## config.mk

```make
export PLATFORM = asap7
export DESIGN_NAME = opb_register_simulink2ppc_snap
export DESIGN_NICKNAME = d
export VERILOG_FILES = /design/src/rtl/opb_register_simulink2ppc_snap.sv
export SDC_FILE = /design/constraint.sdc
export NUM_CORES = 1
export LEC_CHECK = 0
export BUFFER_PORTS_ARGS = -buffer_cell BUFx2_ASAP7_75t_R
export CAP_MARGIN = 40
export CORE_MARGIN = 1.2
export CORE_UTILIZATION = 14
export CORNER = WC
export DETAILED_ROUTE_END_ITERATION = 16
export PLACE_DENSITY = 0.83
export REMOVE_ABC_BUFFERS = 1
export SLEW_MARGIN = 20
export SYNTH_ARGS = -nofsm -noshare
export SYNTH_HDL_FRONTEND = slang
export SYNTH_SLANG_ARGS = --single-unit
```

## constraint.sdc

```tcl
# times in ps, capacitances in fF
create_clock -name OPB_Clk -period 360 [get_ports OPB_Clk]
set_clock_uncertainty 10 [all_clocks]
set_input_delay 18 -clock OPB_Clk [delete_from_list [all_inputs] [get_ports OPB_Clk]]
set_output_delay 18 -clock OPB_Clk [all_outputs]
set_load 1 [all_outputs]
```

## src/rtl/opb_register_simulink2ppc_snap.sv

```systemverilog
// OPB slave that hands 32-bit words captured from user logic to PPC software.
// Optional per-capture cycle timestamp at offset 0xC: define SIMULINK2PPC_TIMESTAMP_EN.
module opb_register_simulink2ppc_snap #(
    parameter logic [31:0] C_BASEADDR   = 32'hFFFF_FFFF,
    parameter logic [31:0] C_HIGHADDR   = 32'h0000_0000,
    parameter int          C_OPB_AWIDTH = 32,
    parameter int          C_OPB_DWIDTH = 32,
    parameter string       C_FAMILY     = "virtex5"
) (
    input  logic        OPB_Clk,
    input  logic        OPB_Rst,
    input  logic [0:31] OPB_ABus,
    input  logic [0:3]  OPB_BE,
    input  logic [0:31] OPB_DBus,
    input  logic        OPB_RNW,
    input  logic        OPB_select,
    input  logic        OPB_seqAddr,
    output logic [0:31] Sl_DBus,
    output logic        Sl_xferAck,
    output logic        Sl_errAck,
    output logic        Sl_retry,
    output logic        Sl_toutSup,
    input  logic [31:0] user_data_in,
    input  logic        user_valid_in,
    output logic        user_ack_out
);

    localparam logic [1:0] OFF_DATA   = 2'd0;
    localparam logic [1:0] OFF_STATUS = 2'd1;
    localparam logic [1:0] OFF_CTRL   = 2'd2;
    localparam logic [1:0] OFF_TS     = 2'd3;

    generate
        if ((C_OPB_AWIDTH != 32) || (C_OPB_DWIDTH != 32) || (C_FAMILY == "")) begin : g_bad_config
            $error("opb_register_simulink2ppc_snap supports only a 32-bit OPB");
        end
    endgenerate

    typedef enum logic [1:0] {
        IDLE = 2'd0,
        ACK  = 2'd1,
        HOLD = 2'd2
    } state_t;

    state_t      state_r;
    state_t      state_nxt_s;
    logic [1:0]  off_r;
    logic        rnw_r;
    logic [31:0] data_r;
    logic        valid_r;
    logic        armed_r;
    logic [7:0]  ovf_r;
    logic        uack_r;
    logic        xack_r;
    logic [31:0] rdata_r;

    logic        hit_s;
    logic        rd_data_s;
    logic        ctrl_wr_s;
    logic        clear_s;
    logic        strobe_s;
    logic        accept_s;
    logic [31:0] data_nxt_s;
    logic        valid_nxt_s;
    logic        armed_nxt_s;
    logic [7:0]  ovf_nxt_s;
    logic [31:0] ts_word_s;
    logic [31:0] rd_word_s;
    logic        unused_s;

    assign unused_s = ^{OPB_seqAddr, OPB_DBus[0:29]};

    // Address decode and bus events of the current cycle
    always_comb begin
        hit_s     = OPB_select && (OPB_ABus >= C_BASEADDR) && (OPB_ABus <= C_HIGHADDR);
        rd_data_s = (state_r == ACK) && rnw_r && (off_r == OFF_DATA);
        ctrl_wr_s = (state_r == ACK) && !rnw_r && (off_r == OFF_CTRL) && (|OPB_BE);
        clear_s   = ctrl_wr_s && OPB_DBus[30];
        strobe_s  = armed_r && user_valid_in;
    end

    // Bus handshake next state: one ack per select assertion
    always_comb begin
        state_nxt_s = state_r;
        case (state_r)
            IDLE: begin
                if (hit_s) begin
                    state_nxt_s = ACK;
                end else begin
                    state_nxt_s = IDLE;
                end
            end
            ACK: state_nxt_s = HOLD;
            HOLD: begin
                if (!OPB_select) begin
                    state_nxt_s = IDLE;
                end else begin
                    state_nxt_s = HOLD;
                end
            end
            default: state_nxt_s = IDLE;
        endcase
    end

    // Capture, overflow and control updates; clear beats a same-edge capture
    always_comb begin
        data_nxt_s  = data_r;
        valid_nxt_s = valid_r;
        ovf_nxt_s   = ovf_r;
        armed_nxt_s = armed_r;
        accept_s    = 1'b0;
        if (clear_s) begin
            valid_nxt_s = 1'b0;
            ovf_nxt_s   = 8'd0;
        end else if (strobe_s && (!valid_r || rd_data_s)) begin
            // a DATA read on this edge frees the slot for the new sample
            data_nxt_s  = user_data_in;
            valid_nxt_s = 1'b1;
            accept_s    = 1'b1;
        end else if (strobe_s) begin
            if (ovf_r != 8'hFF) begin
                ovf_nxt_s = ovf_r + 8'd1;
            end else begin
                ovf_nxt_s = ovf_r;
            end
        end else if (rd_data_s) begin
            valid_nxt_s = 1'b0;
        end else begin
            valid_nxt_s = valid_r;
        end
        if (ctrl_wr_s) begin
            armed_nxt_s = OPB_DBus[31];
        end else begin
            armed_nxt_s = armed_r;
        end
    end

`ifdef SIMULINK2PPC_TIMESTAMP_EN
    logic [31:0] cnt_r;
    logic [31:0] ts_r;
    logic [31:0] ts_nxt_s;

    // Timestamp follows the same clear/capture priority as the data word
    always_comb begin
        if (clear_s) begin
            ts_nxt_s = 32'd0;
        end else if (accept_s) begin
            ts_nxt_s = cnt_r;
        end else begin
            ts_nxt_s = ts_r;
        end
    end

    // Free-running cycle counter and timestamp register
    always_ff @(posedge OPB_Clk) begin
        if (OPB_Rst) begin
            cnt_r <= 32'd0;
            ts_r  <= 32'd0;
        end else begin
            cnt_r <= cnt_r + 32'd1;
            ts_r  <= ts_nxt_s;
        end
    end

    assign ts_word_s = ts_nxt_s;
`else
    assign ts_word_s = 32'd0;
`endif

    // Read word as it will stand during the ack cycle
    always_comb begin
        case (OPB_ABus[28:29])
            OFF_DATA:   rd_word_s = data_nxt_s;
            OFF_STATUS: rd_word_s = {15'd0, armed_nxt_s, ovf_nxt_s, 7'd0, valid_nxt_s};
            OFF_CTRL:   rd_word_s = 32'd0;
            OFF_TS:     rd_word_s = ts_word_s;
            default:    rd_word_s = 32'd0;
        endcase
    end

    // Handshake state, latched request and registered bus outputs
    always_ff @(posedge OPB_Clk) begin
        if (OPB_Rst) begin
            state_r <= IDLE;
            off_r   <= 2'd0;
            rnw_r   <= 1'b0;
            xack_r  <= 1'b0;
            rdata_r <= 32'd0;
        end else begin
            state_r <= state_nxt_s;
            if ((state_r == IDLE) && hit_s) begin
                off_r <= OPB_ABus[28:29];
                rnw_r <= OPB_RNW;
            end
            xack_r  <= (state_nxt_s == ACK);
            rdata_r <= (state_nxt_s == ACK) ? rd_word_s : 32'd0;
        end
    end

    // Captured word, status fields and user acknowledge
    always_ff @(posedge OPB_Clk) begin
        if (OPB_Rst) begin
            data_r  <= 32'd0;
            valid_r <= 1'b0;
            armed_r <= 1'b0;
            ovf_r   <= 8'd0;
            uack_r  <= 1'b0;
        end else begin
            data_r  <= data_nxt_s;
            valid_r <= valid_nxt_s;
            armed_r <= armed_nxt_s;
            ovf_r   <= ovf_nxt_s;
            uack_r  <= accept_s;
        end
    end

    assign Sl_DBus      = rdata_r;
    assign Sl_xferAck   = xack_r;
    assign Sl_errAck    = 1'b0;
    assign Sl_retry     = 1'b0;
    assign Sl_toutSup   = 1'b0;
    assign user_ack_out = uack_r;

endmodule

```

==> Yosys cells after proc, flatten, opt, wreduce, memory -nomap -nowiden <==
Index checks and enable logic that the tools add are counted.
{ "totals": {"ff_bits": 81} }
{ "op_classes": {"n_addsub": 1, "magnitude_cmp": 2, "eq_ne": 8, "n_mux": 16, "n_bitwise": 1, "n_reduce_logical": 21} }
{ "op_table": {"columns": ["operator", "count"], "rows": [
  ["$pmux W32 S3", 1],
  ["$mux W32", 2],
  ["$ge A32 B32 Y1 const B", 1],
  ["$le A32 B1 Y1 const B", 1],
  ["$mux W8", 4],
  ["$logic_and A1 B1 Y1", 11],
  ["$add A8 B1 Y8 const B", 1],
  ["$eq A2 B2 Y1 const B", 4],
  ["$ne A8 B8 Y1 const B", 1],
  ["$mux W1", 7],
  ["$eq A2 B1 Y1 const B", 3],
  ["$logic_not A2 Y1", 3],
  ["$pmux W2 S3", 1],
  ["$reduce_or A2 Y1", 3],
  ["$reduce_or A4 Y1", 1],
  ["$logic_not A1 Y1", 2],
  ["$mux W2", 1],
  ["$logic_or A1 B1 Y1", 1],
  ["$not A1 Y1", 1]
]} }

==> Depth between registers and ports, before layout <==
Gate-level depths: netlist (run 1).
{ "logic_depth": {"word_depth": 8, "mapped_depth": 3} }

==> Worst setup path before layout (run 1) <==
No wires, ideal clock.
{ "synth_path": {"path_type": "register -> register", "start": "register armed_r", "end": "register uack_r, in the netlist user_ack_out", "arrival_time_ps": 145.7, "required_time_ps": 320.9, "path_slack_ps": 175.1, "path_stages_with_launch": 3, "n_path_buf": 0, "period_less_slack_ps": 184.9, "cell_sequence": "DFFHQNx1 -> NOR2x2 -> AND3x2"} }
{ "synth_between": {"elab_chain_len": 3} }
{ "synth_lines": {"columns": ["item", "line_no", "rtl"], "rows": [
  ["start: declaration", "51", "logic armed_r;"],
  ["start signal: assignment", "211", "armed_r <= armed_nxt_s;"],
  ["$logic_and A1 B1 Y1", "79", "strobe_s = armed_r && user_valid_in;"],
  ["$logic_and A1 B1 Y1", "115", "end else if (strobe_s && (!valid_r || rd_data_s)) begin"],
  ["$mux W1", "115", null],
  ["end signal: assignment", "213", "uack_r <= accept_s;"],
  ["end: declaration", "53", "logic uack_r;"]
]} }
No other way between the ends.
A chain may end at the register's enable or synchronous reset.

==> Worst setup path after layout (run 1) <==
{ "layout_path": {"start": "register uack_r, in the netlist user_ack_out", "end": "output user_ack_out"} }
{ "layout_rtl": {"columns": ["item", "line_no", "rtl"], "rows": [
  ["end: declaration", "25", "output logic user_ack_out"]
]} }
No word-level cell between the ends.

==> results.json, run 1 <==
{
  "post_cts_resized": 0,
  "hp-start": "OPB_Rst",
  "period_share": 0.533,
  "vdd_ir_drop_max_mv": 1.20,
  "drc_errors": 0,
  "setup_viol_count_final": 0,
  "firstDrtPassIters": 3,
  "cts_tree": "built",
  "startpoint_type": "flop",
  "drt_iter0_markers": 1,
  "drtAntennaViolNets": 0,
  "run_status": "completed",
  "design_area_um2": 4.74,
  "cts_buffers": 3,
  "grt_usage": 0.0161,
  "critPathCaptureType": "output port",
  "layout-drive-gt1-share": 0.222,
  "dr_wl_m4_um": 35,
  "ys_warn_count": 1,
  "routabilityCongestion": 0.448,
  "dpl_worst_slack_ps": 171,
  "fin_nets": 161,
  "drv_slew": 0,
  "fmax_mhz": 5220,
  "post-cts-setup-buffers": 0,
  "p_leak_nw": 27.3,
  "fin_crit_ps": 192,
  "area_delta_synth_final_pct": 16.5,
  "grt_start_max_net_pins": 3,
  "synth_cell_types": 8,
  "clk_pin_slew_ps": 14,
  "critPathArrivalTime_ps": 164,
  "dpl.cell_count": 86,
  "syn_area_per_cell_um2": 0.0884,
  "synth-seq-cells": 3,
  "initial_core_util": 0.148,
  "via_count": 219,
  "utilization": 0.173,
  "die_width_um": 7.79,
  "numClockSinks": 3,
  "max-clock-path-buffers": 2,
  "rr_startpoint": "armed_r$_SDFFE_PP0P_",
  "grt_pass1_wl_um": 102,
  "die_h_um": 7.79,
  "hpwlAfterDp_um": 74.6,
  "worstHoldPathType": "input port to flop",
  "wirelength_um": 79,
  "power_density_nw_per_um2": 4940,
  "m2_length_um": 15,
  "port_buffers": 3,
  "setup_tns_ps": 0,
  "required_ps": 332,
  "antenna_cells": 0,
  "placed_area_um2": 4.30,
  "grt.overflow.total": 0,
  "avgRoutedWirePerCell_um": 0.859,
  "rsz0062_at_grt": "false",
  "cts-root-buf": "BUFx2",
  "worst_pin_slew_ps": 52.7,
  "die_area_um2": 60.7,
  "critPathKind": "flop to output port",
  "worst_slack_ps": 168,
  "final-instance-count-excl-fill": 92,
  "ys_seq_area_frac": 0.215,
  "cp_max_fo": 1,
  "first_global_vias": 255,
  "synth_cells": 46,
  "row_count": 19,
  "maxSlewHeadroom": 0.835,
  "clk_latency_ps": 49,
  "core_area_um2": 27.4,
  "vias_per_cell": 2.38,
  "startpoint": "user_ack_out$_SDFF_PP0_",
  "synthesis.area_um2": 4.07,
  "m3_length_um": 19,
  "maxCapViolCount": 0,
  "ios": 143,
  "htree_levels": 1,
  "hold_viol": 0
}
[cell usage in the layout, fill, tap and decap left out]
cell type,count
INVx1,2
NOR2x1,1
TIELOx1,36
AND3x2,1
DFFHQNx1,3
NOR2x2,1
OA21x2,1
BUFx2,9
[registers in the layout, summed over array words and instances (netlist names)]
signal,flops
armed_r,1
user_ack_out,1
valid_r,1
[area by class of cell]
class / instances / area, um2
Clock buffer: 4 / 0.292
Fill cell: 132 / 22.7
Inverter: 2 / 0.0875
Multi-Input combinational cell: 4 / 0.437
Sequential cell: 3 / 0.875
Tap cell: 38 / 1.11
Tie cell: 36 / 1.57
Timing Repair Buffer: 5 / 0.365
[report_power, final]
part / internal [mW] / total (mW) / switching [mW]
sequential: 0.00786 / 0.00787 / 0.0000000000000000863
clock: 0.00861 / 0.0124 / 0.00376
combinational: 0.000461 / 0.00315 / 0.00267
total: 0.0169 / 0.0234 / 0.00644
[routing by layer]
layer,vias up,global-route usage,part of all wire
M2,77,0.0140,0.19
M3,47,0.0223,0.24
M4,15,0.0424,0.44
M1,80,-,-
M5,0,0.00570,0.11
M6,0,0,0
M7,-,0,0
[synth_stat cells]
| cell type | number | area, um2 |
|---|---|---|
| OA21x2 | 1 | 0.102 |
| INVx1 | 2 | 0.0875 |
| NOR2x2 | 1 | 0.146 |
| AND3x2 | 1 | 0.102 |
| NOR2x1 | 1 | 0.0875 |
| BUFx2 | 36 | 2.62 |
| DFFHQNx1 | 3 | 0.875 |
| TIELOx1 | 1 | 0.0437 |
[cells by family (layout without fill, tap and decap cells)]
family,count (synthesis),after routing,synth area share
flops,3,3,0.215
simple gates,3,3,0.0824
other cells,1,36,0.0108
compound gates,1,1,0.0251
buf+inv,38,11,0.667
[path summary, 6_finish.rpt]
path / end / slack, ps / depth (start not counted)
worst min register to register: user_ack_out$_SDFF_PP0_ / 73 / 1
worst min-delay path: armed_r$_SDFFE_PP0P_ / 3 / 3
worst max register to register: user_ack_out$_SDFF_PP0_ / 176 / 2
worst max-delay path: user_ack_out / 168 / 2
[what timing repair did]
action	in CTS	in global routing
hold endpoints to repair	3	0
endpoints found under the setup margin	0	0
hold buffers	2	0
[critical path, cell delays in order, from the launching register on]
cell	delay (ps)
DFFHQNx1	71
INVx1	16
BUFx2	28
[through the flow]
step	power, mW	hold WS [ps]
final	0.0234	3.34
after global routing	0.0248	4.10
after CTS	0.0233	2.31
after detailed placement	0.0106	34.2
after global placement	0.0106	33.0
after floorplan	0.0101	0.733
No activity file was read; power rests on OpenSTA's default activity.
==> run 2: changes to the inputs <==
--- a/config.mk
+++ b/config.mk
@@ -8,10 +8,10 @@
 export BUFFER_PORTS_ARGS = -buffer_cell BUFx2_ASAP7_75t_R
 export CAP_MARGIN = 40
 export CORE_MARGIN = 1.2
-export CORE_UTILIZATION = 14
+export CORE_UTILIZATION = 13
 export CORNER = WC
 export DETAILED_ROUTE_END_ITERATION = 16
-export PLACE_DENSITY = 0.83
+export PLACE_DENSITY = 0.78
 export REMOVE_ABC_BUFFERS = 1
 export SLEW_MARGIN = 20
 export SYNTH_ARGS = -nofsm -noshare
==> constraint.sdc (replaced) <==
# times in ps, capacitances in fF
create_clock -name OPB_Clk -period 200 [get_ports OPB_Clk]
set_clock_uncertainty 10 [all_clocks]
set_input_delay 10 -clock OPB_Clk [delete_from_list [all_inputs] [get_ports OPB_Clk]]
set_output_delay 10 -clock OPB_Clk [all_outputs]
set_load 1 [all_outputs]
==> results.json, run 2 (synthesis gave the netlist of run 1 again) <==
{
  "htree_levels": 1,
  "cts_hold_buf": 3,
  "layout_common_cells": "TIELOx1, BUFx2, DFFHQNx1, INVx1",
  "setup_viol_count_final": 0,
  "drt_iter0_markers": 0,
  "die_h_um": 7.99,
  "vdd_ir_drop_max_mv": 3.21,
  "first_global_vias": 271,
  "hold_viol": 0,
  "critPathArrivalTime_ps": 165,
  "port_buffers": 3,
  "drv_slew": 0,
  "run_status": "completed",
  "numClockSinks": 3,
  "ios": 143,
  "post-cts-setup-buffers": 0,
  "vias_per_cell": 2.27,
  "grt_start_max_net_pins": 3,
  "n_fill_cell": 141,
  "post_cts_resized": 0,
  "p_int_mw": 0.0307,
  "die_area_um2": 63.9,
  "die_width_um": 7.99,
  "startpoint_type": "flop",
  "layout-drive-gt1-share": 0.236,
  "grt_usage": 0.0171,
  "drtAntennaViolNets": 0,
  "avgRoutedWirePerCell_um": 0.863,
  "worst_pin_slew_ps": 52.7,
  "utilization": 0.164,
  "clk_pin_slew_ps": 14,
  "dr_wl_m4_um": 25,
  "pwr-share-comb": 0.139,
  "cts-root-buf": "BUFx2",
  "fmax_mhz": 5410,
  "fin_crit_ps": 185,
  "cp_max_fo": 1,
  "worstHoldPathType": "input port to flop",
  "hpwlAfterDp_um": 75.4,
  "grt_pass1_wl_um": 120,
  "antenna_cells": 0,
  "wirelength_um": 82,
  "maxSlewHeadroom": 0.835,
  "swShare": 0.274,
  "area_delta_synth_final_pct": 19.7,
  "drc_errors": 0,
  "power_density_nw_per_um2": 8690,
  "switchingPower_mw": 0.0116,
  "clk_latency_ps": 49,
  "seq_power_share": 0.335,
  "critPathCaptureType": "output port",
  "seqCellArea_um2": 0.875,
  "required_ps": 180,
  "grt.overflow.total": 0,
  "core_area_um2": 29.7,
  "p_clk_frac": 0.526,
  "final_common_cell": "TIELOx1",
  "period_share": 0.925,
  "routabilityCongestion": 0.447,
  "firstDrtPassIters": 1,
  "initial_core_util": 0.137,
  "maxCapViolCount": 0,
  "p_leak_nw": 28.2,
  "rsz0062_at_grt": "false",
  "row_count": 20,
  "cts_buffers": 3,
  "cts_tree": "built",
  "via_count": 216,
  "max-clock-path-buffers": 2,
  "critPathKind": "flop to output port",
  "m2_length_um": 30,
  "multi_input_area_um2": 0.437,
  "m3_length_um": 20,
  "setup_tns_ps": 0,
  "fin_nets": 162
}
[run 2: changes by cell type in the layout (fill, tap and decap cells not counted), sizes merged]
| cell | change |
|---|---|
| BUF | +1 |
[run 2: stage by stage]
stage	setup slack (ps)	hold slack (ps)	power, mW	cell area (um2)	instances
3_5_place_dp	10.3	25.2	0.0190	4.36	88
4_1_cts	12.2	8.54	0.0422	4.87	95
5_1_grt	5.81	8.08	0.0450	4.87	95
3_3_place_gp	12.3	24.8	0.0190	4.36	88
2_1_floorplan	15.1	-7.27	0.0182	2.97	45
6_report	15.0	9.14	0.0423	4.87	95
[run 2: layout make-up]
class                           count  area share
Timing Repair Buffer                6      0.0898
Clock buffer                        4      0.0599
Inverter                            2      0.0180
Tap cell                           40       0.240
Tie cell                           36       0.323
Sequential cell                     3       0.180
Multi-Input combinational cell      4      0.0898
[run 2: final timing paths]
kind	from	end	slack (ps)	depth (start not counted)
min	user_valid_in	user_ack_out$_SDFF_PP0_	9	3
max reg2reg	armed_r$_SDFFE_PP0P_	user_ack_out$_SDFF_PP0_	17	2
min reg2reg	valid_r$_SDFF_PP0_	user_ack_out$_SDFF_PP0_	74	1
max	user_ack_out$_SDFF_PP0_	user_ack_out	15	2
[run 2: layer usage]
layer | share of wire | track usage
M2 | 0.37 | 0.0296
M3 | 0.24 | 0.0190
M4 | 0.30 | 0.0353
M5 | 0.061 | 0.00444
M6 | 0 | 0
M7 | 0 | 0
[run 2: power groups by stage]
stage	Clock, mW	Combinational (mW)	Sequential, mW
finish	0.0223	0.00589	0.0142
global route	0.0242	0.00668	0.0141
CTS	0.0227	0.00531	0.0142
detailed placement	0	0.00453	0.0145
global placement	0	0.00451	0.0145
floorplan	0	0.00368	0.0145
[run 2: worst max-delay path, stage by stage (launching register included)]
cell and delay (ps):
DFFHQNx1 71, INVx1 16, BUFx2 28
==> run 3: changes to the inputs <==
--- a/config.mk
+++ b/config.mk
@@ -11,7 +11,7 @@
 export CORE_UTILIZATION = 13
 export CORNER = WC
 export DETAILED_ROUTE_END_ITERATION = 16
-export PLACE_DENSITY = 0.78
+export PLACE_DENSITY_LB_ADDON = 0.12
 export REMOVE_ABC_BUFFERS = 1
 export SLEW_MARGIN = 20
 export SYNTH_ARGS = -nofsm -noshare
==> results.json, run 3 (synthesis gave the netlist of run 1 again) <==
{
  "worstHoldPathCells": 3,
  "r2r_end": "user_ack_out$_SDFF_PP0_",
  "ios": 143,
  "fin_nets": 162,
  "layout-drive-gt1-share": 0.236,
  "drv_slew": 0,
  "die_area_um2": 63.9,
  "startpoint_type": "flop",
  "vdd_ir_drop_max_mv": 3.86,
  "worst_pin_slew_ps": 54.4,
  "startpoint": "armed_r$_SDFFE_PP0P_",
  "die_width_um": 7.99,
  "power_mw": 0.0423,
  "m2_length_um": 31,
  "required_ps": 220,
  "cts-root-buf": "BUFx2",
  "drc_errors": 0,
  "first_global_vias": 266,
  "port_buffers": 3,
  "core_area_um2": 29.7,
  "holdPathEnd": "user_ack_out$_SDFF_PP0_",
  "hp-start": "user_valid_in",
  "rsz0062_at_grt": "false",
  "critPathArrivalTime_ps": 205,
  "area_delta_synth_final_pct": 19.7,
  "grt.overflow.total": 0,
  "drtAntennaViolNets": 0,
  "grt_usage": 0.0168,
  "maxCapViolCount": 0,
  "cp_top_family": "flip-flops",
  "dr_wl_m4_um": 24,
  "max-clock-path-buffers": 2,
  "layout_common_cells": "TIELOx1, BUFx2, DFFHQNx1, INVx1",
  "period_share": 0.925,
  "path_cells": "NOR2x2 -> AND3x2",
  "n_fill_cell": 145,
  "vias_per_cell": 2.32,
  "routabilityCongestion": 0.511,
  "avgRoutedWirePerCell_um": 0.832,
  "r2r_cells": 2,
  "max_stage_delay_ps": 91,
  "initial_core_util": 0.137,
  "cp_slowest_cell": "DFFHQNx1",
  "fmax_mhz": 5410,
  "setup_viol_count_final": 0,
  "rr_startpoint": "armed_r$_SDFFE_PP0P_",
  "drt_iter0_markers": 0,
  "setup_tns_ps": 0,
  "clk_pin_slew_ps": 14,
  "clk_latency_ps": 49,
  "cts_buffers": 3,
  "row_count": 20,
  "run_status": "completed",
  "hpwlAfterDp_um": 74.2,
  "cp_max_fo": 2,
  "cts_tree": "built",
  "fin_crit_ps": 185,
  "worstHoldPathType": "input port to flop",
  "hold_viol": 0,
  "crit_buf_inv": 0,
  "grt_start_max_net_pins": 3,
  "wirelength_um": 79,
  "numClockSinks": 3,
  "grt_pass1_wl_um": 118,
  "power_density_nw_per_um2": 8680,
  "critPathCaptureType": "flop",
  "firstDrtPassIters": 1,
  "post_cts_resized": 0,
  "antenna_cells": 0,
  "via_count": 220,
  "htree_levels": 1,
  "reg2reg_slack_ps": 15,
  "final_common_cell": "TIELOx1",
  "die_h_um": 7.99,
  "p_leak_nw": 28.2,
  "m3_length_um": 20,
  "critPathKind": "flop to flop",
  "maxSlewHeadroom": 0.830
}
[run 3: cell counts in the layout (fill, tap and decap cells not counted)]
Identical to the previous run, type by type.
[run 3: per-layer routing]
metal | global-route usage | vias to the layer above | part of all wire
M7 | 0 | - | 0
M6 | 0 | 0 | 0
M3 | 0.0199 | 42 | 0.25
M5 | 0.00444 | 0 | 0.025
M4 | 0.0341 | 14 | 0.30
M1 | - | 82 | -
M2 | 0.0280 | 82 | 0.39
[run 3: worst max path at each step]
stage / end / cells past startpoint / slack [ps]
after CTS: user_ack_out / 2 / 14
after floorplan: user_ack_out$_SDFF_PP0_ / 2 / 15
after global routing: user_ack_out / 2 / 8
after detailed placement: user_ack_out$_SDFF_PP0_ / 2 / 10
final: user_ack_out$_SDFF_PP0_ / 2 / 15
after global placement: user_ack_out$_SDFF_PP0_ / 2 / 11
[run 3: through the flow]
step	utilization	hold WS, ps	setup WS (ps)	cell area (um2)	cells
6_report	0.164	8.40	15.1	4.87	95
5_1_grt	0.164	8.43	7.59	4.87	95
4_1_cts	0.164	8.03	13.6	4.87	95
3_5_place_dp	0.147	25.7	9.64	4.36	88
3_3_place_gp	0.147	26.1	10.5	4.36	88
2_1_floorplan	-	-7.27	15.1	2.97	45
[run 3: power by group]
| part | switching (mW) | internal, mW |
|---|---|---|
| Sequential | 0.000000000000000159 | 0.0142 |
| Combinational | 0.00480 | 0.00102 |
| Clock | 0.00678 | 0.0155 |
| Total | 0.0116 | 0.0307 |
[run 3: layout make-up]
cell class / instances / area [um2] / area share
clock buffer: 4 / 0.292 / 0.0599
inverter: 2 / 0.0875 / 0.0180
sequential: 3 / 0.875 / 0.180
timing repair buffer: 6 / 0.437 / 0.0898
tie: 36 / 1.57 / 0.323
multi-input combinational: 4 / 0.437 / 0.0898
tap: 40 / 1.17 / 0.240
[run 3: worst register-to-register path: stages, from the launching register on]
cell and delay [ps]:
DFFHQNx1 91, NOR2x2 24, AND3x2 42
[run 3: timing repair]
action	in CTS	in global routing
endpoints found under the setup margin	0	0
hold endpoints to repair	3	0
hold buffers	3	0
setup buffers	0	0
